$ cat config.mk
export PLATFORM = ihp-sg13g2
export DESIGN_NAME = alu_operand_entry
export DESIGN_NICKNAME = d
export VERILOG_FILES = /design/src/rtl/alu_operand_entry.sv
export SDC_FILE = /design/constraint.sdc
export NUM_CORES = 1
export LEC_CHECK = 0
export ABC_AREA = 1
export BUFFER_PORTS_ARGS = -buffer_cell sg13g2_buf_4
export CORE_AREA = 22 22 119 122
export CTS_BUF_LIST = sg13g2_buf_8
export CTS_CLUSTER_DIAMETER = 150
export DETAILED_ROUTE_END_ITERATION = 8
export DIE_AREA = 0 0 141 144
export GPL_TIMING_DRIVEN = 0
export PLACE_DENSITY_LB_ADDON = 0.08
export SETUP_SLACK_MARGIN = 0.3
export SYNTH_ARGS = -nofsm -noshare
export SYNTH_HDL_FRONTEND = slang
export SYNTH_SLANG_ARGS = --single-unit
$ cat constraint.sdc
create_clock -name clk_100Mhz -period 2.2 [get_ports clk_100Mhz]
set_input_delay 0.11 -clock clk_100Mhz [delete_from_list [all_inputs] [get_ports clk_100Mhz]]
set_output_delay 0.11 -clock clk_100Mhz [all_outputs]
set_load 0.01 [all_outputs]
$ cat src/rtl/alu_operand_entry.sv
// Operand entry front end: synchronizes and debounces the board switches and buttons,
// then sequences capture of operand A, operand B and the ALU select code.
module alu_operand_entry #(
  parameter int DEBOUNCE_CYCLES = 1000000,
  parameter int DATA_W          = 4
) (
  input  logic              clk_100Mhz,
  input  logic              reset,
  input  logic [DATA_W-1:0] sw,
  input  logic              btn_enter,
  input  logic              btn_clear,
  output logic [DATA_W-1:0] data_a,
  output logic [DATA_W-1:0] data_b,
  output logic [DATA_W-1:0] alu_sel,
  output logic              operands_valid,
  output logic              load_strobe,
  output logic [1:0]        entry_state
);

  localparam int CNT_W = (DEBOUNCE_CYCLES > 2) ? $clog2(DEBOUNCE_CYCLES) : 1;
  localparam logic [CNT_W-1:0] CNT_LAST = CNT_W'(DEBOUNCE_CYCLES - 1);
  localparam logic [CNT_W-1:0] CNT_ONE  = CNT_W'(1);

  typedef enum logic [1:0] {
    ENTER_A  = 2'b00,
    ENTER_B  = 2'b01,
    ENTER_OP = 2'b10,
    READY    = 2'b11
  } state_t;

  // Button bit 0 is enter, bit 1 is clear.
  logic [DATA_W-1:0] sw_meta_r, sw_sync_r;
  logic [1:0]        btn_meta_r, btn_sync_r;
  logic [1:0]        db_r, db_prev_r;
  logic [CNT_W-1:0]  cnt_r [2];

  logic              press_enter_s, press_clear_s;
  state_t            state_r, state_next_s;
  logic [DATA_W-1:0] data_a_r, data_b_r, alu_sel_r;
  logic [DATA_W-1:0] data_a_next_s, data_b_next_s, alu_sel_next_s;
  logic              valid_r, valid_next_s;
  logic              strobe_r, strobe_next_s;

  // Two-flop synchronizers for the asynchronous board inputs.
  always_ff @(posedge clk_100Mhz or negedge reset) begin
    if (!reset) begin
      sw_meta_r  <= '0;
      sw_sync_r  <= '0;
      btn_meta_r <= '0;
      btn_sync_r <= '0;
    end else begin
      sw_meta_r  <= sw;
      sw_sync_r  <= sw_meta_r;
      btn_meta_r <= {btn_clear, btn_enter};
      btn_sync_r <= btn_meta_r;
    end
  end

  // Per-button debounce: level flips only after DEBOUNCE_CYCLES consecutive mismatches.
  always_ff @(posedge clk_100Mhz or negedge reset) begin
    if (!reset) begin
      db_r      <= '0;
      db_prev_r <= '0;
      for (int i = 0; i < 2; i++) begin
        cnt_r[i] <= '0;
      end
    end else begin
      db_prev_r <= db_r;
      for (int i = 0; i < 2; i++) begin
        if (btn_sync_r[i] == db_r[i]) begin
          cnt_r[i] <= '0;
        end else if (cnt_r[i] == CNT_LAST) begin
          db_r[i]  <= ~db_r[i];
          cnt_r[i] <= '0;
        end else begin
          cnt_r[i] <= cnt_r[i] + CNT_ONE;
        end
      end
    end
  end

  assign press_enter_s = db_r[0] & ~db_prev_r[0];
  assign press_clear_s = db_r[1] & ~db_prev_r[1];

  // Entry sequencing; clear outranks enter when both land in the same cycle.
  always_comb begin
    state_next_s   = state_r;
    data_a_next_s  = data_a_r;
    data_b_next_s  = data_b_r;
    alu_sel_next_s = alu_sel_r;
    strobe_next_s  = 1'b0;
    if (press_clear_s) begin
      state_next_s   = ENTER_A;
      data_a_next_s  = '0;
      data_b_next_s  = '0;
      alu_sel_next_s = '0;
    end else if (press_enter_s) begin
      case (state_r)
        ENTER_A: begin
          data_a_next_s = sw_sync_r;
          state_next_s  = ENTER_B;
        end
        ENTER_B: begin
          data_b_next_s = sw_sync_r;
          state_next_s  = ENTER_OP;
        end
        ENTER_OP: begin
          alu_sel_next_s = sw_sync_r;
          strobe_next_s  = 1'b1;
          state_next_s   = READY;
        end
        READY: begin
          state_next_s = ENTER_A;
        end
        default: begin
          state_next_s = ENTER_A;
        end
      endcase
    end else begin
      state_next_s = state_r;
    end
    valid_next_s = (state_next_s == READY);
  end

  // State and output registers.
  always_ff @(posedge clk_100Mhz or negedge reset) begin
    if (!reset) begin
      state_r   <= ENTER_A;
      data_a_r  <= '0;
      data_b_r  <= '0;
      alu_sel_r <= '0;
      valid_r   <= 1'b0;
      strobe_r  <= 1'b0;
    end else begin
      state_r   <= state_next_s;
      data_a_r  <= data_a_next_s;
      data_b_r  <= data_b_next_s;
      alu_sel_r <= alu_sel_next_s;
      valid_r   <= valid_next_s;
      strobe_r  <= strobe_next_s;
    end
  end

  assign data_a         = data_a_r;
  assign data_b         = data_b_r;
  assign alu_sel        = alu_sel_r;
  assign operands_valid = valid_r;
  assign load_strobe    = strobe_r;
  assign entry_state    = state_r;

endmodule

# After elaboration in Yosys (flattened, before gate mapping)
# Cells that the tools add are included.
[op_classes]
div = 0
n_bitwise = 8
n_reduce_logical = 10
n_addsub = 2
n_shift = 0
eq_ne = 8
muxes = 19
n_lt_le_gt_ge = 0
mul = 0
[op_table]
columns = ["operator", "n"]
rows = [
  ["$mux W20", 4],
  ["$add A20 B1 Y20 const B", 2],
  ["$eq A20 B20 Y1 const B", 2],
  ["$mux W4", 9],
  ["$reduce_and A2 Y1", 5],
  ["$pmux W2 S4", 1],
  ["$reduce_bool A2 Y1", 4],
  ["$eq A2 B2 Y1 const B", 3],
  ["$not A1 Y1", 6],
  ["$mux W2", 2],
  ["$mux W1", 3],
  ["$and A1 B1 Y1", 2],
  ["$eq A1 B1 Y1", 2],
  ["$eq A2 B1 Y1 const B", 1],
  ["$logic_not A2 Y1", 1],
]
[totals]
ramBits = 0
rom_bits = 0
ff_bits = 72
latchBits = 0
memories = 0
wordCells = 62
out_inout_bits = 16

# Longest topological paths before layout
[logic_depth]
ltp_word = 5
mapped_depth = 12
ltp_nobuf = 12

# Least setup slack after synthesis
# No wires, ideal clock.
[synth_timing]
path_type = "flip-flop to flip-flop"
from = "register cnt_r[20] (netlist bit)"
to = "register cnt_r[39] (netlist bit)"
setup_ns = 0.119
setup_slack_ns = 0.624
period_less_slack_ns = 1.576
path_stages_with_launch = 13
path_buffers = 0
arrival_time_ns = 1.457
path_cell_list = "dfrbpq_1 nand3_1 nor3_2 nand3_1 nor3_2 nand3_1 nor3_2 nand3_1 nor2_2 inv_2 nor3_2 nor2_1 nor2_2"
[synth_via]
elab_chain_cells = 3
[synth_lines]
columns = ["element", "line", "rtl"]
rows = [
  ["start: declaration", "35", "logic [CNT_W-1:0] cnt_r [2];"],
  ["start signal: indexed assignment", "76", "cnt_r[i] <= cnt_r[i] + CNT_ONE;"],
  ["$add A20 B1 Y20 / $eq A20 B20 Y1 (equally long branches)", "76, 72", ""],
  ["$mux W20 (*)", "72", "end else if (cnt_r[i] == CNT_LAST) begin"],
  ["$mux W20 (*)", "70", "if (btn_sync_r[i] == db_r[i]) begin"],
]
# Mark *: on every way between the ends. The rest lies on a longest branch, timed or not.
# A chain may end at the register's enable or synchronous reset.

# Worst setup path after layout
[layout_timing]
from = "register cnt_r[21] (netlist bit)"
to = "register cnt_r[39] (netlist bit)"
# The elaborated chain is that of the path after synthesis.

==> out/metrics.yaml <==
synthTopCellsByArea: "dfrbpq_1 (65%), nor2_1 (6.7%), nor3_1 (6.2%)"
wl_per_cell_um: 20.7
worst_slack_ps: 344
h-tree-depth: 4
r2r-end: "cnt_r[39]$_DFF_PN0_"
p_switching_mw: 0.382
cp-endpoint: "cnt_r[39]$_DFF_PN0_"
wl_metal3_mm: 3.23
worst_pin_slew_ps: 231
p_leak_nw: 222
syn_avg_cell_area_um2: 19.0
grtUsageTotal: 0.0567
yosysSeqAreaShare: 0.653
crit_fanout: 4
synth.most_common_cell: "dfrbpq_1"
max_stage_delay_ps: 190
nets: 385
crit_buf_inv: 1
hold_viol_final: 0
path_depth: 12
yosys-top-cells-count: "dfrbpq_1 (72), nor2_1 (50), inv_1 (40)"
core_area_mm2: 0.00948
clock-sinks: 72
p_comb_frac: 0.020
critPathSlowestCell: "dfrbpq_2"
portBuffers: 23
insertion_delay_ps: 230
rsz0062_at_grt: "true"
dr.pass1.iters: 4
drv_fanout: 1
fp.dieH_um: 144
crit_chain: "nand3_1 > nor3_2 > nand3_1 > nor3_2 > nand3_1 > nor3_2 > nand3_1 > buf_2 > nor3_2 > nand3_1 > nand2b_1 > nor2_2"
ys_warn_count: 1
cts.clk_slew.worst_paths_ps: 30
synth-seq-cells: 72
grt_max_degree: 17
finalSetupTns_ps: 0
p_per_area_mw_per_mm2: 417
synth-main-ff-cell: "dfrbpq_1"
cts_tree: "built"
power_frac_seq: 0.648
violations: "max-fanout violations"
ff2ff_setup_slack_ps: 340
initial_core_util: 0.570
clock_path_buffers: 2
synth_largest_area_cell: "dfrbpq_1"
switching_share: 0.138
fmax_mhz: 539
detailroute.via_count: 2126
cts_buffers: 17
maxSlewHeadroom: 0.908
route.antenna.remaining_nets: 0
n_tap_cell: 0
die_w_um: 141
post-route-period-util: 0.844
fin_util: 0.698
skew_ps: 5.07
grt_pass1_wl_mm: 12.7
endpoint_kind: "flip-flop"
reg2regPathDepth: 12
syn_to_final_growth_pct: 22.5
antenna_found_initial: 0
cap_violations: 0
crit_type: "reg -> reg"
drc: 0
drt-total-wl_mm: 7.93
io_pins: 24
gp_congestion: 0.473
ys_types: 22
internal_power_mw: 2.38
startpoint: "cnt_r[21]$_DFF_PN0_"
synth_top_area_frac: 0.653
clkPwrFrac: 0.332
overflow: 0
arrival_ps: 1970
post-place-ws_ps: 289
fp.dieArea_mm2: 0.0203
crit_top_cell: "nand3_1"
dr_wl_metal4_um: 149
drt_iter0_drc: 109
drive_gt1_frac: 0.159
start_kind: "flip-flop"
num_rows: 26
r2r-start: "cnt_r[21]$_DFF_PN0_"
finalSetupViolCount: 0
hold_path_class: "reg -> reg"
via_per_inst: 5.55
metal2_length_mm: 4.55
min_period_ps: 1860
syn_nets: 292
cts-root-buf: "buf_8"
grt_pass1_vias: 2161
irDropWorstVdd_mv: 3.59
hpwlAfterDp_mm: 5.48
crit_family: "simple AND/OR/NAND/NOR gates"
syn-cell-area_mm2: 0.00541
worstPathRequired_ps: 2310
outcome: "complete, but fails checks"
drv_slew: 0
antenna-diode-count: 0
synthCells: 284
==> registers in the layout, summed over array words and instances, names as in the netlist, 4 cells and up <==
name and flops:
cnt_r 40, sw_meta_r 4, sw_sync_r 4, data_b 4
alu_sel 4, data_a 4
==> power by group through the flow <==
stage          sequential [mW]  combinational (mW)  clock (mW)
2_1_floorplan             1.80              0.0144           0
3_3_place_gp              1.80              0.0411           0
3_5_place_dp              1.80              0.0482           0
4_1_cts                   1.79              0.0553       0.933
5_1_grt                   1.79              0.0621       0.982
6_report                  1.79              0.0558       0.916
==> worst register-to-register path, stage by stage (launching register included) <==
cell	delay, ps
dfrbpq_2	190
nand3_1	150
nor3_2	170
nand3_1	150
nor3_2	140
nand3_1	140
nor3_2	160
nand3_1	180
buf_2	130
nor3_2	130
nand3_1	100
nand2b_1	70
nor2_2	30
==> routing by layer <==
metal,vias to the layer above,part of all wire,track usage
Metal5,-,0,0
Metal3,31,0.41,0.0851
Metal2,922,0.57,0.149
Metal1,1173,-,-
Metal4,0,0.019,0
==> layout make-up <==
type                            count  area [um2]
Fill cell                         425        2860
Inverter                           41         225
Buffer                              2        14.5
Multi-Input combinational cell    169        1640
Timing Repair Buffer               74         760
Clock buffer                       17         401
Sequential cell                    72        3530
Clock inverter                      8        43.5
==> how the worst min path moves through the flow <==
stage                           start                      end  slack [ps]  cells past startpoint
2_1_floorplan               btn_enter  btn_meta_r[0]$_DFF_PN0_         140                      0
3_3_place_gp   sw_meta_r[1]$_DFF_PN0_   sw_sync_r[1]$_DFF_PN0_         180                      0
3_5_place_dp   sw_meta_r[0]$_DFF_PN0_   sw_sync_r[0]$_DFF_PN0_         180                      0
4_1_cts        sw_meta_r[0]$_DFF_PN0_   sw_sync_r[0]$_DFF_PN0_         190                      0
5_1_grt        sw_meta_r[0]$_DFF_PN0_   sw_sync_r[0]$_DFF_PN0_         190                      0
6_report       sw_meta_r[3]$_DFF_PN0_   sw_sync_r[3]$_DFF_PN0_         190                      0
==> through the flow <==
step	power (mW)	cell area [um2]	hold WS (ps)	cells
floorplan	1.82	5410	142	284
global placement	1.84	5740	184	307
detailed placement	1.85	5850	184	322
CTS	2.78	6410	192	356
global route	2.83	6620	192	383
finish	2.76	6620	194	383
==> cells by family (layout without fill, tap and decap cells) <==
family                    count (synthesis)  count (layout)  synth area share
buffers and inverters                    43             142            0.0443
DFF                                      72              72             0.653
and+or+nand+nor                         148             148             0.242
muxes                                    14              14            0.0470
xor gates and xnor gates                  2               2           0.00537
AOI/OAI and AO/OA                         5               5           0.00906
==> repair_timing <==
action	CTS	global route
resized for setup	0	6
setup buffers	3	27
hold endpoints to repair	6	0
gates cloned	0	0
endpoints found under the setup margin	1	9
hold buffers	6	0
pin swaps	4	20
==> cell usage in the layout (no fill, tap or decap) <==
cell / count
nor4_1: 3
a21o_1: 1
buf_1: 46
inv_1: 48
inv_2: 1
dlygate4sd3_1: 6
dfrbpq_1: 68
nor2b_1: 5
buf_8: 17
o21ai_1: 1
buf_2: 1
nand2_1: 20
nand3_1: 10
nand4_1: 3
nor2_1: 50
nand2_2: 2
a21oi_1: 3
buf_4: 23
xor2_1: 2
mux2_1: 14
nor3_2: 10
nor2b_2: 1
and2_1: 3
nor2_2: 2
dfrbpq_2: 4
nand2b_1: 2
nor3_1: 37
No activity file was read; power rests on OpenSTA's default activity.
